[src/rtl/sw_pkg.sv]
// Shared definitions for the Smith-Waterman job controller: FSM state encoding,
// job-parameter field layout and the default engine result width.
`ifndef V_E_F_Bit
  `define V_E_F_Bit 16
`endif

package sw_pkg;

  localparam int RESULT_W = `V_E_F_Bit;

  localparam int JOB_W        = 16;
  localparam int FIELD_W      = 4;
  localparam int MATCH_LSB    = 12;
  localparam int MISMATCH_LSB = 8;
  localparam int ALPHA_LSB    = 4;
  localparam int BETA_LSB     = 0;

  typedef enum logic [3:0] {
    ST_INIT,
    ST_SET_T,
    ST_WAIT_T,
    ST_READY,
    ST_LOAD,
    ST_START,
    ST_GUARD,
    ST_WAIT_V,
    ST_WAIT_DONE,
    ST_OUT,
    ST_ERROR
  } state_e;

  function automatic logic [FIELD_W-1:0] job_field(input logic [JOB_W-1:0] job,
                                                   input int lsb);
    return job[lsb +: FIELD_W];
  endfunction

endpackage

[src/rtl/sw_job_fifo.sv]
// Job FIFO for the controller. A push while full is accepted when a pop
// happens in the same cycle, because the freed slot is the one being written.
module sw_job_fifo #(
  parameter int WIDTH = 16,
  parameter int DEPTH = 4
) (
  input  logic             clk,
  input  logic             rst_n,
  input  logic             push_i,
  input  logic [WIDTH-1:0] data_i,
  input  logic             pop_i,
  output logic [WIDTH-1:0] data_o,
  output logic             full_o,
  output logic             empty_o
);

  localparam int AW = $clog2(DEPTH);

  logic [WIDTH-1:0] mem_q [DEPTH];
  logic [AW:0]      wr_ptr_q, rd_ptr_q;
  logic             do_push, do_pop;

  assign empty_o = (wr_ptr_q == rd_ptr_q);
  assign full_o  = (wr_ptr_q[AW] != rd_ptr_q[AW]) &&
                   (wr_ptr_q[AW-1:0] == rd_ptr_q[AW-1:0]);

  assign do_pop  = pop_i && !empty_o;
  assign do_push = push_i && (!full_o || do_pop);
  assign data_o  = mem_q[rd_ptr_q[AW-1:0]];

  // NOTE: sequential state uses non-blocking (<=) so every register samples
  // pre-edge values; blocking here would make results depend on block order.
  always_ff @(posedge clk or negedge rst_n) begin
    if (!rst_n) begin
      wr_ptr_q <= '0;
      rd_ptr_q <= '0;
    end else begin
      if (do_push) wr_ptr_q <= wr_ptr_q + 1'b1;
      if (do_pop)  rd_ptr_q <= rd_ptr_q + 1'b1;
    end
  end

  // NOTE: storage is deliberately not reset; the pointers alone define which
  // entries are valid, so clearing the array would only cost reset fan-out.
  always_ff @(posedge clk) begin
    if (do_push) mem_q[wr_ptr_q[AW-1:0]] <= data_i;
  end

endmodule

[src/rtl/sw_job_controller.sv]
// Sequences scoring jobs into a Smith-Waterman engine and returns tagged results.
// Optional running-maximum tracker enabled with `define SW_BEST_SCORE_EN.
module sw_job_controller
  import sw_pkg::*;
#(
  parameter int FIFO_DEPTH = 4,
  parameter int TIMEOUT    = 50000,
  parameter int RES_W      = RESULT_W
) (
  input  logic             clk,
  input  logic             rst_n,
  input  logic             i_job_valid,
  input  logic [15:0]      i_job_param,
  output logic             o_job_ready,
  output logic             o_set_t,
  output logic             o_start_cal,
  output logic [3:0]       o_match,
  output logic [3:0]       o_mismatch,
  output logic [3:0]       o_minusAlpha,
  output logic [3:0]       o_minusBeta,
  input  logic             i_busy,
  input  logic             i_valid,
  input  logic [RES_W-1:0] i_result,
  output logic             o_res_valid,
  output logic [RES_W-1:0] o_res_data,
  output logic [2:0]       o_res_tag,
  input  logic             i_res_ready,
  output logic             o_error,
  output logic [RES_W-1:0] o_best_score,
  output logic [2:0]       o_best_tag
);

  localparam int             CNT_W    = $clog2(TIMEOUT + 1);
  localparam logic [CNT_W-1:0] CNT_LAST = CNT_W'(TIMEOUT - 1);

  state_e             state_q, state_d;
  logic [CNT_W-1:0]   cnt_q, cnt_d;
  logic [JOB_W-1:0]   fifo_head;
  logic               fifo_full, fifo_empty, fifo_push, fifo_pop;
  logic               capture;
  logic [3:0]         match_q, mismatch_q, alpha_q, beta_q;
  logic [2:0]         tag_cnt_q, cur_tag_q;
  logic [RES_W-1:0]   res_data_q;

  // Ready also covers the full case when READY frees a slot this very cycle.
  assign o_job_ready = !(state_q inside {ST_INIT, ST_ERROR}) && (!fifo_full || fifo_pop);
  assign fifo_push   = i_job_valid && o_job_ready;

  sw_job_fifo #(
    .WIDTH (JOB_W),
    .DEPTH (FIFO_DEPTH)
  ) u_fifo (
    .clk     (clk),
    .rst_n   (rst_n),
    .push_i  (fifo_push),
    .data_i  (i_job_param),
    .pop_i   (fifo_pop),
    .data_o  (fifo_head),
    .full_o  (fifo_full),
    .empty_o (fifo_empty)
  );

  // NOTE: every signal written here gets a default first, so no path through
  // the case can leave one unassigned and infer a latch.
  always_comb begin
    state_d  = state_q;
    fifo_pop = 1'b0;
    capture  = 1'b0;
    unique case (state_q)
      ST_INIT:  state_d = ST_SET_T;
      ST_SET_T: state_d = ST_WAIT_T;
      ST_WAIT_T: begin
        // The engine may not raise busy until a cycle after set_t.
        if (cnt_q != '0 && !i_busy) state_d = ST_READY;
        else if (cnt_q == CNT_LAST) state_d = ST_ERROR;
      end
      ST_READY: begin
        if (!fifo_empty) begin
          fifo_pop = 1'b1;
          state_d  = ST_LOAD;
        end
      end
      ST_LOAD:  state_d = ST_START;
      ST_START: state_d = ST_GUARD;
      ST_GUARD: state_d = ST_WAIT_V;
      ST_WAIT_V: begin
        if (i_valid) begin
          capture = 1'b1;
          state_d = ST_WAIT_DONE;
        end else if (cnt_q == CNT_LAST) begin
          state_d = ST_ERROR;
        end
      end
      ST_WAIT_DONE: begin
        if (!i_busy) state_d = ST_OUT;
        else if (cnt_q == CNT_LAST) state_d = ST_ERROR;
      end
      ST_OUT:   if (i_res_ready) state_d = ST_READY;
      ST_ERROR: state_d = ST_ERROR;
      default:  state_d = ST_INIT;
    endcase
    // Counter restarts on every state change, so each wait state sees 0 first.
    cnt_d = (state_d != state_q) ? '0 : cnt_q + 1'b1;
  end

  always_ff @(posedge clk or negedge rst_n) begin
    if (!rst_n) begin
      state_q    <= ST_INIT;
      cnt_q      <= '0;
      match_q    <= '0;
      mismatch_q <= '0;
      alpha_q    <= '0;
      beta_q     <= '0;
      tag_cnt_q  <= '0;
      cur_tag_q  <= '0;
      res_data_q <= '0;
    end else begin
      state_q <= state_d;
      cnt_q   <= cnt_d;
      if (fifo_pop) begin
        match_q    <= job_field(fifo_head, MATCH_LSB);
        mismatch_q <= job_field(fifo_head, MISMATCH_LSB);
        alpha_q    <= job_field(fifo_head, ALPHA_LSB);
        beta_q     <= job_field(fifo_head, BETA_LSB);
        cur_tag_q  <= tag_cnt_q;
        tag_cnt_q  <= tag_cnt_q + 1'b1;
      end
      if (capture) res_data_q <= i_result;
    end
  end

`ifdef SW_BEST_SCORE_EN
  logic [RES_W-1:0] best_score_q;
  logic [2:0]       best_tag_q;

  // Strictly greater: a tie keeps the tag of the earlier job.
  always_ff @(posedge clk or negedge rst_n) begin
    if (!rst_n) begin
      best_score_q <= '0;
      best_tag_q   <= '0;
    end else if (capture && (i_result > best_score_q)) begin
      best_score_q <= i_result;
      best_tag_q   <= cur_tag_q;
    end
  end

  assign o_best_score = best_score_q;
  assign o_best_tag   = best_tag_q;
`else
  assign o_best_score = '0;
  assign o_best_tag   = '0;
`endif

  assign o_set_t      = (state_q == ST_SET_T);
  assign o_start_cal  = (state_q == ST_START);
  assign o_res_valid  = (state_q == ST_OUT);
  assign o_error      = (state_q == ST_ERROR);
  assign o_match      = match_q;
  assign o_mismatch   = mismatch_q;
  assign o_minusAlpha = alpha_q;
  assign o_minusBeta  = beta_q;
  assign o_res_data   = res_data_q;
  assign o_res_tag    = cur_tag_q;

endmodule

[config.mk]
export PLATFORM = asap7
export DESIGN_NAME = sw_job_controller
export DESIGN_NICKNAME = d
export VERILOG_FILES = /design/src/rtl/sw_pkg.sv /design/src/rtl/sw_job_fifo.sv /design/src/rtl/sw_job_controller.sv
export SDC_FILE = /design/constraint.sdc
export NUM_CORES = 1
export LEC_CHECK = 0
export BUFFER_PORTS_ARGS = -buffer_cell BUFx3_ASAP7_75t_R
export CORE_MARGIN = 1
export CORE_UTILIZATION = 25
export CORNER = TC
export DETAILED_ROUTE_END_ITERATION = 10
export GPL_ROUTABILITY_DRIVEN = 0
export PLACE_DENSITY = 0.49
export SYNTH_ARGS = -nofsm -noshare
export SYNTH_HDL_FRONTEND = slang
export SYNTH_HIERARCHICAL = 1
export SYNTH_MINIMUM_KEEP_SIZE = 0
export SYNTH_SLANG_ARGS = --single-unit
[constraint.sdc]
# times in ps, capacitances in fF
create_clock -name clk -period 400 [get_ports clk]
set_input_delay 20 -clock clk [delete_from_list [all_inputs] [get_ports clk]]
set_output_delay 20 -clock clk [all_outputs]
set_load 2 [all_outputs]
==> results of run 1 <==
[cell type report]
cell class,count,area (sq um),share of cell area (%)
Inverter,117,5.147,4.272
Tap cell,144,4.199,3.485
Tie cell,83,3.630,3.013
Timing Repair Buffer,195,16.43,13.64
Multi-Input combinational cell,424,41.55,34.49
Clock inverter,10,1.400,1.162
Clock buffer,22,5.190,4.308
Sequential cell,128,42.92,35.63
[state kept, by name, indices dropped and copies added, names as in the netlist, 4 cells and up]
signal and flops:
cnt_q 16, o_match 4, o_minusAlpha 4, o_minusBeta 4
o_mismatch 4, o_res_data 16, state_q 4, u_fifo/mem_q 64
[worst paths after layout]
| path | slack, ps | cells after the start | endpoint |
|---|---|---|---|
| min reg2reg | 65 | 2 | u_fifo/mem_q[0][2] |
| max reg2reg | 17 | 9 | cnt_q[2] |
| max | 17 | 9 | cnt_q[2] |
| min in group clk | 4 | 5 | u_fifo/mem_q[2][15] |
| max in group asynchronous | 349 | 5 | o_minusAlpha[3] |
| min | -1 | 5 | cnt_q[12] |
[worst max-delay path, stage by stage, from the launching register on]
cell and delay (ps):
DFFASRHQNx1 70, XOR2x1 34, OR3x1 37, INVx2 14, AND2x2 21, AO32x1 28
AO21x1 24, OR2x2 21, AND5x2 62, AND4x2 46
[repair_timing]
action / in CTS / in global routing
setup endpoints to repair: 0 / 26
endpoints found under the hold margin: 148 / 3
setup buffers: 0 / 6
hold buffers: 83 / 3
[cell usage after synthesis (all sizes together) (11+ instances only)]
library cell and count:
INV 117, NOR2 21, OA211 17, NAND2 32
OR3 28, OR2 11, DFFASRHQN 64, DFFHQN 64
AND4 16, AND2 36, AND3 70, XOR2 12
OA21 27, BUF 62, AO21 121
[stage by stage]
stage / utilization, % / instance area [sq um] / hold slack, ps / power (mW) / cells
after global routing: 31.79 / 120.5 / 0.4593 / 2.416 / 1123
final: 31.79 / 120.5 / -1.185 / 2.321 / 1123
after detailed placement: 28.15 / 106.7 / 46.52 / 1.820 / 999
after global placement: 28.15 / 106.7 / 46.50 / 1.819 / 999
after floorplan: - / 99.03 / -1.163 / 1.657 / 814
after CTS: 31.51 / 119.4 / 1.224 / 2.317 / 1114
[cell families (layout without fill, tap and decap cells)]
logic type / after synthesis / count (layout) / synth area share [%]
AOI/OAI and AO/OA: 181 / 181 / 18.53
xor gates and xnor gates: 19 / 19 / 3.225
buffers and inverters: 179 / 344 / 11.34
DFF: 128 / 128 / 45.00
other: 3 / 83 / 0.1376
and+or+nand+nor: 224 / 224 / 21.77
[power groups by stage]
stage               combinational, mW  clock, mW  sequential (mW)
floorplan                       0.943          0            0.714
global placement                 1.10          0            0.723
detailed placement               1.10          0            0.724
CTS                              1.13      0.475            0.712
global route                     1.21      0.488            0.720
finish                           1.14      0.469            0.711
[metal layers]
layer | GRT usage, % | vias to the layer above
M5 | 1.372 | 0
M7 | 0 | -
M1 | - | 2776
M3 | 10.03 | 256
M4 | 1.699 | 50
M6 | 0 | 0
M2 | 14.03 | 3770
==> impl.org, run 1 <==
** Status
- Run status :: finished with violations
- The checks that failed: negative hold slack.

** Power
- PwrDens :: 19270 nW/um^2
- Of the total power, the clock network draws 20.2%.
- Net switching is 35.07% of the power.
- Cell internal power was estimated by the tool at 1.507 mW.
- Registers are responsible for 30.6% of the overall power.
- Combinational share of power :: 49.1%
- IR analysis of the VDD net gives a maximum drop of 5.113 mV.
- Switching pwr :: 0.8141 mW
- In this run the static leakage power is 97.95 nW.

** STA
- On the final layout, the worst hold slack is -1.185 ps.
- Derived from the worst setup path, the maximum achievable clock frequency is 2613 MHz.
- Setup total negative slack on the finished layout was measured at 0 ps.
- Setup violations remaining at the end of the flow were counted as 0.
- The final hold violation count is 5.
- Slew at the pin with the worst max-slew slack :: 205.2 ps
- Once routing completed, OpenROAD measured the worst setup slack at 17.36 ps.
- Worst clock skew on the final layout :: 5.936 ps
- Final period utilization :: 95.66%
- Setup repair after global routing left no endpoint under its margin.
- The final count of pins violating max slew was 0.
- Relative max-transition margin :: 35.87%
- Post-layout minimum cycle time :: 382.6 ps

** Setup path
- Worst setup path startpoint :: u_fifo/rd_ptr_q[0]
- The startpoint identified for the worst register-to-register timing path is u_fifo/rd_ptr_q[0].
- Critical path start-end classification :: reg2reg
- STA classifies the critical path startpoint as a register.
- For the worst setup path, the data required time is 463 ps.
- Data arrives at the worst endpoint at 446 ps.
- Critical Path Fanout Max :: 16
- The worst setup path is captured at a register.

** Floorplanning
- I/O pins :: 97
- Initial cell density of the core :: 25.17%
- Row count :: 72
- In this run the horizontal extent of the chip is 21.53 um.
- The floorplan step defined a core boundary enclosing 379.0 sq um.
- Floorplan die area :: 463.6 sq um
- Floorplan die height :: 21.53 um

** Clock network
- CTS clock-pin slew for the worst setup and hold paths :: 15 ps
- No sink is reached through more buffers than the 2 on the longest clock path.
- Clock buffers created by TritonCTS :: 17
- The H-tree was split into 4 levels.
- Worst-Skew Late Latency :: 85 ps
- The tree built by TritonCTS fans out to 128 sinks.
- TritonCTS built the clock tree.
- Clock tree root buffer cell :: BUFx4

** Cells and area
- Diodes inserted :: 0
- Commonest cells after routing, fill and taps aside :: INVx1, AO21x1, BUFx3
- Synth-to-layout area growth :: 26.31%
- The post-route netlist has 37.79% of its cells at a drive strength greater than 1.
- The filler cells instantiated in the layout total 1855.
- Most common library cell in the layout ignoring fill and taps :: INVx1
- Layout Nets :: 1004

** Global route
- Number of global-route vias before repair :: 6353
- Maximum number of pins on one net before global-route repair :: 67
- GR Util All Layers :: 5.518%
- The first global-routing pass estimated 3266 um of wire.
- Summed over all layers, the global routing overflow is 0.

** Synthesis
- Ranked by total cell area, the synthesized netlist is headed by DFFASRHQNx1, DFFHQNx1, AO21x1.
- The mapped netlist covers 95.38 sq um.
- In the synthesized netlist the dominant register cell turns out to be DFFHQNx1.
- DFFASRHQNx1 takes more of the synthesized area than any other cell.
- For this run, asynchronously set or reset flops after synthesis account for 50.00%.
- Portion of the post-synthesis area used by sequential elements :: 45.00%
- Yosys reg bits :: 128
- Yosys cell types :: 44
- After synthesis, the mean cell area works out to 0.1299 sq um.
- Yosys printed 33 warnings.
- Post-synthesis instance total :: 734
- The top cell type by area accounts for 25.44% of the synthesized area.

** Routing
- Routed wire per std cell :: 1.834 um
- In this run, the number of DRC markers left after iteration 0 of detailed routing was 88.
- After detailed routing, the wire length on M2 is 972 um.
- Number of routed nets with antenna violations :: 0
- 1st-pass router iterations :: 4
- Highest routed layer :: M5
- The routed design uses 911 um of M3 wire.
- Via-to-Cell Ratio :: 6.102
- Total routed wirelength :: 2060 um
- After detailed routing, the number of remaining DRC violations is 0.
- In the detailed route, the total length drawn on M4 is 130 um.
- Routed via count :: 6852

** Worst hold path
- The tightest min-delay check is of the in2async type.

** Placement
- Post-detail-place hpwl :: 1440 um
- Buffers placed on the I/O ports in this run total 77.
- Place WS :: 11.61 ps

** Run
- Number of maximum-capacitance constraint violations :: 0
(Power assumes the default switching activity.)
==> run 2: changes to the inputs <==
--- a/config.mk
+++ b/config.mk
@@ -6,12 +6,14 @@
 export NUM_CORES = 1
 export LEC_CHECK = 0
 export BUFFER_PORTS_ARGS = -buffer_cell BUFx3_ASAP7_75t_R
+export CELL_PAD_IN_SITES_DETAIL_PLACEMENT = 1
+export CELL_PAD_IN_SITES_GLOBAL_PLACEMENT = 1
 export CORE_MARGIN = 1
 export CORE_UTILIZATION = 25
 export CORNER = TC
 export DETAILED_ROUTE_END_ITERATION = 10
 export GPL_ROUTABILITY_DRIVEN = 0
-export PLACE_DENSITY = 0.49
+export PLACE_DENSITY = 0.57
 export SYNTH_ARGS = -nofsm -noshare
 export SYNTH_HDL_FRONTEND = slang
 export SYNTH_HIERARCHICAL = 1
==> run 2 against run 1 <==
The flow now finishes without violations. Setup slack lost 0.94 ps. Critical path depth is the same. Die area is the same. Non-clock buffer count is the same. Core utilization is essentially flat. Via count grew 0.92%. Total power grew 1.8%. Clock-buffer cell count grew 4. Register-to-register slack is essentially flat. Critical endpoint is now cnt_q[13].
==> impl.org, run 2 (synthesized netlist as in run 1, its figures left out) <==
** Routing
- In this run the remaining antenna-violating nets after routing total 0.
- Count of unresolved DRC violations after routing :: 0
- After detailed routing, the average wire length per cell comes to 1.909 um.
- For this block, the initial DRC count from the detailed router was 131.
- 1st-pass router iterations :: 3
- Total routed wirelength :: 2144 um
- Across all layers, the routed design uses 6915 vias.
- Via-to-Cell Ratio :: 6.158

** Cells and area
- Non-filler cells, final :: 1123
- The final layout contains 1004 nets.
- Fill cells in the final layout number 2152.
- Synth-to-layout area growth :: 26.41%
- In the final layout, the share of cells above drive strength 1 is 37.79%.
- Diodes inserted :: 0
- In the layout the commonest cells are INVx1, AO21x1, BUFx3.
- The register with the most flip-flops in the layout has 64 of them.
- Most common library cell in the layout ignoring fill and taps :: INVx1

** Setup path
- For the worst setup path, the data required time is 463 ps.
- Category of the worst setup path launch point :: register
- Critical path start-end classification :: reg2reg
- STA puts the critical path data arrival time at 447 ps.
- Along the worst path, the maximum fanout reaches 16.
- CP Capture Type :: register
- For the worst flop-to-flop path, the logic depth is 9.

** STA
- Derived from the worst setup path, the maximum achievable clock frequency is 2607 MHz.
- Slew at the pin with the worst max-slew slack :: 202.4 ps
- The final hold violation count was 0.
- For the final routed database, the setup TNS stands at 0 ps.
- Hold Worst Slack :: 4.572 ps
- Post-layout minimum cycle time :: 383.6 ps
- Count of pins over their slew limit :: 0
- Setup repair after global routing missed its margin :: no
- Relative max-transition margin :: 36.76%
- The final critical path takes up 95.89% of the cycle.
- PnR worst setup slack :: 16.42 ps
- For the final database, setup skew stands at 6.282 ps.
- Total of endpoints with negative setup slack in the final report :: 0

** Global route
- Maximum number of pins on one net before global-route repair :: 67
- Global routing used 5.781% of the available tracks.
- The via count of the first global-routing pass came to 6672.
- After global routing the overflow that remains totals 0.
- The first global-routing pass estimated 3416 um of wire.

** Power
- Summed over all cells, the static leakage comes to 97.95 nW.
- The worst-case IR drop observed on VDD is 4.602 mV.
- In this run the power density over the cells is 19600 nW/um^2.

** Placement
- Place WS :: 2.572 ps
- Number of cells in the design after placement :: 999
- Buffers on Ports :: 77
- Detailed placement ended at an HPWL of 1479 um.

** Clock network
- Maximum buffer depth of the clock tree :: 2
- TritonCTS created 17 clock buffers.
- Clock tree from TritonCTS :: done
- The later pin in the worst-skew pair is clocked with a latency of 85 ps.
- Clock-pin slew was measured on the worst setup and hold paths at 17 ps.
- The cell sitting at the root of the clock tree is a BUFx4.
- For this design, the sink count on the clock tree is 128.
- CTS H-tree depth :: 4

** Floorplanning
- Measured along the x axis, the die boundary spans 21.53 um.
- The floorplan step defined a die boundary enclosing 463.6 sq um.
- In this run the vertical extent of the chip is 21.53 um.
- The floorplan has 72 rows.
- For this design the top-level I/O count stands at 97.
- For this configuration, the core starts out at a cell density of 25.17%.
- The core region is 379.0 sq um.

** Status
- Run status :: finished, final reports clean

** Run
- Number of maximum-capacitance constraint violations :: 0

** Worst hold path
- Type of the most critical hold path :: in2reg
- The worst hold path passes through 5 cells.
## run 2: cell types whose count changed in the layout (fill, tap and decap cells not counted), sizes merged
cell     previous run  this run
CKINVDC             2         1
BUF               217       221
INV               125       122
## run 2: through the flow
step           total power [mW]  utilization (%)  instance area (sq um)
2_1_floorplan             1.657                -                  99.03
4_1_cts                   2.375            31.71                  120.2
3_3_place_gp              1.818            28.12                  106.6
6_report                  2.363            31.82                  120.6
3_5_place_dp              1.821            28.12                  106.6
5_1_grt                   2.462            31.82                  120.6
## run 2: critical path, stage by stage, from the launching register on
cell and delay [ps]:
DFFASRHQNx1 70, XOR2x1 34, OR3x1 37, INVx2 14, AND2x2 22, AO32x1 28
AO21x1 24, OR2x2 21, AND5x2 63, AND4x2 46
## run 2: where the power goes
part	internal, mW	switching (mW)	total [mW]
logic	0.579	0.561	1.14
clock network	0.341	0.170	0.511
registers	0.633	0.0792	0.712
## run 2: final timing paths
path                                          from                 end  slack (ps)
worst max-delay path            u_fifo/rd_ptr_q[0]           cnt_q[13]          16
worst min-delay path                i_job_param[2]  u_fifo/mem_q[2][2]           5
worst max register to register  u_fifo/rd_ptr_q[0]           cnt_q[13]          16
worst min register to register  u_fifo/mem_q[0][6]  u_fifo/mem_q[0][6]          66
max in group asynchronous                    rst_n        o_res_tag[0]         323
min in group asynchronous                    rst_n            cnt_q[7]          12
## run 2: layout make-up
cell class	instances	area (sq um)	area share, %
Clock buffer	26	6.255	5.187
Clock inverter	6	0.7582	0.6288
Timing Repair Buffer	195	16.11	13.36
Inverter	117	5.147	4.268
Multi-Input combinational cell	424	41.55	34.46
Tap cell	144	4.199	3.482
Sequential cell	128	42.92	35.60
Tie cell	83	3.630	3.011
## run 2: what timing repair did
action / 4_1_cts / 5_1_grt
setup buffers: 0 / 2
hold buffers: 89 / 1
hold endpoints to repair: 147 / 6
endpoints found under the setup margin: 0 / 35
## run 2: per-layer routing
metal	GRT usage [%]	routed length, um	share of wire, %	up-vias
M7	0	0	0	-
M6	0	0	0	0
M5	1.636	54	2.5	0
M4	1.623	132	6.2	52
M3	10.64	956	45	237
M2	14.49	1001	47	3850
M1	-	-	-	2776
==> run 3: changes to the inputs <==
--- a/config.mk
+++ b/config.mk
@@ -9,11 +9,12 @@
 export CELL_PAD_IN_SITES_DETAIL_PLACEMENT = 1
 export CELL_PAD_IN_SITES_GLOBAL_PLACEMENT = 1
 export CORE_MARGIN = 1
-export CORE_UTILIZATION = 25
+export CORE_UTILIZATION = 42
 export CORNER = TC
 export DETAILED_ROUTE_END_ITERATION = 10
 export GPL_ROUTABILITY_DRIVEN = 0
-export PLACE_DENSITY = 0.57
+export MAX_ROUTING_LAYER = M5
+export PLACE_DENSITY = 0.83
 export SYNTH_ARGS = -nofsm -noshare
 export SYNTH_HDL_FRONTEND = slang
 export SYNTH_HIERARCHICAL = 1
==> run 3 against run 2 <==
Combinational power about the same. Design area fell by 2.5%. Global-route usage rose by 5.8 points. Non-clock buffer count decreased by 10. Setup slack worse by 6.0 ps. Register-to-register slack worse by 6 ps. Die area fell by 37%. Largest cell class unchanged. Largest power group unchanged.
==> impl.org, run 3 (synthesized netlist as in run 1, its figures left out) <==
** Cells and area
- Counting the fill cells in the layout gives 1589.
- Most common library cell in the layout ignoring fill and taps :: INVx1
- Fraction of final layout cells sized beyond drive strength 1 :: 37.11%
- The count of cells in the finished layout, fillers not included, comes to 1080.
- Relative to the synthesized area, the layout overhead comes to 23.23%.
- Commonest cells after routing, fill and taps aside :: INVx1, AO21x1, BUFx3
- In the final design database the tool counted 995 nets.
- Flip-flop count of the largest register, all copies and words added :: 64
- Diodes inserted :: 0
- After routing the design area is 117.5 sq um.

** Setup path
- For flop-to-flop paths, the worst setup slack is 10 ps.
- Along the worst path, the maximum fanout reaches 12.
- Startpoint of the worst register-to-register path :: u_fifo/rd_ptr_q[2]
- Number of stages on the worst setup path :: 12
- CP arrival :: 460 ps
- CP Capture Type :: register
- The number of buffers and inverters on the critical path is 3.
- The largest single stage delay on the critical path is 64 ps.
- The slowest stage of the critical path is the DFFASRHQNx1 cell.
- Traced cell by cell, the critical path runs through XOR2x2 -> OR3x1 -> INVx2 -> OR3x1 -> AO21x1 -> OAI21x1 -> AND2x2 -> INVx1 -> OR3x2 -> NOR2x2 -> BUFx6f -> OA21x2.
- The critical path in this run is classified as reg2reg.
- Number of cells traversed by the worst register-to-register path :: 12
- Counting stages on the worst path, the most repeated cell is OR3x1.
- The endpoint identified for the worst register-to-register timing path is u_fifo/mem_q[3][8].
- Family of cells with the greatest summed delay on the critical path :: simple AND/OR/NAND/NOR gates
- Required time of the worst setup path :: 470 ps
- Category of the worst setup path launch point :: register

** STA
- For the pin with the worst max-slew slack, the measured transition is 205.8 ps.
- PnR worst setup slack :: 10.46 ps
- Achievable Freq :: 2567 MHz
- Summed over all failing endpoints, the final setup total negative slack is 0 ps.
- Relative max-transition margin :: 35.69%
- Post-layout minimum cycle time :: 389.5 ps
- The final hold violation count was 0.
- Count of pins over their slew limit :: 0
- Total of endpoints with negative setup slack in the final report :: 0
- Worst clock skew on the final layout :: 5.855 ps
- Setup repair after global routing could not meet its margin everywhere.
- After layout, the worst path uses 97.39% of the clock period.

** Global route
- GR M2 Demand/Resource :: 21.26%
- Summed over all layers, the global routing overflow is 0.
- GR Util All Layers :: 11.54%
- GR M4 Demand/Resource :: 2.511%
- M3 Use GR :: 17.49%
- Number of global-route vias before repair :: 6743
- Entering global routing, the biggest net connects 67 pins.
- The global routing stage identified its most utilized layer as M2.
- Global-route wire length before repair :: 3297 um

** Floorplanning
- Once the floorplan was initialized, standard cells occupied 42.79% of the core.
- In this run the core area contains 55 standard-cell rows.
- The die is 17.07 um wide.
- During I/O placement, the number of pins put on the boundary was 97.
- Core footprint :: 222.9 sq um
- The die covers 291.4 sq um.
- Floorplan die height :: 17.07 um

** Clock network
- Clock tree root buffer cell :: BUFx4
- The tree built by TritonCTS fans out to 128 sinks.
- Worst-Skew Late Latency :: 85 ps
- Maximum buffer depth of the clock tree :: 2
- CTS H-tree depth :: 4
- Clock buffers created by TritonCTS :: 17
- Clock tree from TritonCTS :: done
- Clock-pin slew was measured on the worst setup and hold paths at 15 ps.

** Run
- Across the run, the number of max-cap violations was 0.

** Placement
- Timing analysis after detailed placement gives a worst setup slack of 8.857 ps.
- Post-detail-place hpwl :: 1391 um
- Input and output buffers added on the ports amount to 77.
- Number of cells in the design after placement :: 965
- Once placement finished, the instance area stood at 105.6 sq um.

** Power
- For this design the static power due to leakage is 94.39 nW.
- Total power consumption of the routed design :: 2.245 mW
- Across the VDD grid, the largest voltage drop is 5.399 mV.
- PwrDens :: 19100 nW/um^2

** Worst hold path
- Hold path depth :: 5
- The path class of the tightest hold or removal check is in2reg.
- For hold timing, the worst endpoint is u_fifo/wr_ptr_q[0].
- The worst hold path begins at i_job_valid.

** Status
- The run finished with clean final reports.

** Routing
- In the routed layout, each cell is associated on average with a via count of 6.632.
- Routed wire per std cell :: 1.956 um
- Summing over every cut layer, the via total after detailed routing is 7163.
- The detailed router finished its first iteration with 132 violations.
- Total routed wirelength :: 2112 um
- The detail route stage leaves a number of antenna-violating nets equal to 0.
- For this run, design rule violations remaining after detail routing come to 0.
- 1st-pass router iterations :: 3
==> run 3: metal layers <==
metal / up-vias / wire, um / part of all wire, %
M7: - / 0 / 0
M6: 0 / 0 / 0
M5: 0 / 51 / 2.4
M4: 59 / 203 / 9.6
M3: 387 / 998 / 47
M2: 3954 / 858 / 41
M1: 2763 / - / -
==> run 3: worst max-delay path by stage <==
stage,slack (ps),from,end
2_1_floorplan,0.5,u_fifo/wr_ptr_q[1],u_fifo/mem_q[1][0]
3_3_place_gp,12,u_fifo/rd_ptr_q[2],u_fifo/mem_q[0][9]
3_5_place_dp,9,u_fifo/rd_ptr_q[2],u_fifo/wr_ptr_q[2]
4_1_cts,1,u_fifo/rd_ptr_q[2],u_fifo/wr_ptr_q[2]
5_1_grt,-1,u_fifo/rd_ptr_q[2],u_fifo/mem_q[3][8]
6_report,10,u_fifo/rd_ptr_q[2],u_fifo/mem_q[3][8]
==> run 3: final cells by class <==
type	count	area (sq um)	share of cell area, %
tap	110	3.208	2.729
tie	83	3.630	3.089
clock buffer	21	4.053	3.448
multi-input combinational	425	41.67	35.45
timing repair buffer	185	15.35	13.06
sequential	128	42.92	36.52
clock inverter	11	1.560	1.327
inverter	117	5.147	4.379
==> run 3: timing repair <==
item	4_1_cts	5_1_grt
hold buffers	78	2
endpoints found under the setup margin	0	41
hold endpoints to repair	148	2
setup buffers	0	2
==> run 3: per-stage QoR <==
step           util [%]  hold WS, ps
2_1_floorplan         -       -1.163
3_5_place_dp      47.38        46.17
6_report          52.73        4.572
4_1_cts           52.49       0.7661
5_1_grt           52.73        2.394
3_3_place_gp      47.38        45.99
==> run 3: where the power goes <==
group / internal (mW) / switching, mW / leakage, nW
clock: 0.225 / 0.174 / 7.44
sequential: 0.633 / 0.0832 / 25.1
combinational: 0.565 / 0.565 / 61.9
==> run 3: worst reg2reg max path, stage by stage (launching register included) <==
cell and delay (ps):
DFFASRHQNx1 64, XOR2x2 43, OR3x1 22, INVx2 13
OR3x1 31, AO21x1 25, OAI21x1 10, AND2x2 30
INVx1 14, OR3x2 48, NOR2x2 24, BUFx6f 26
OA21x2 26
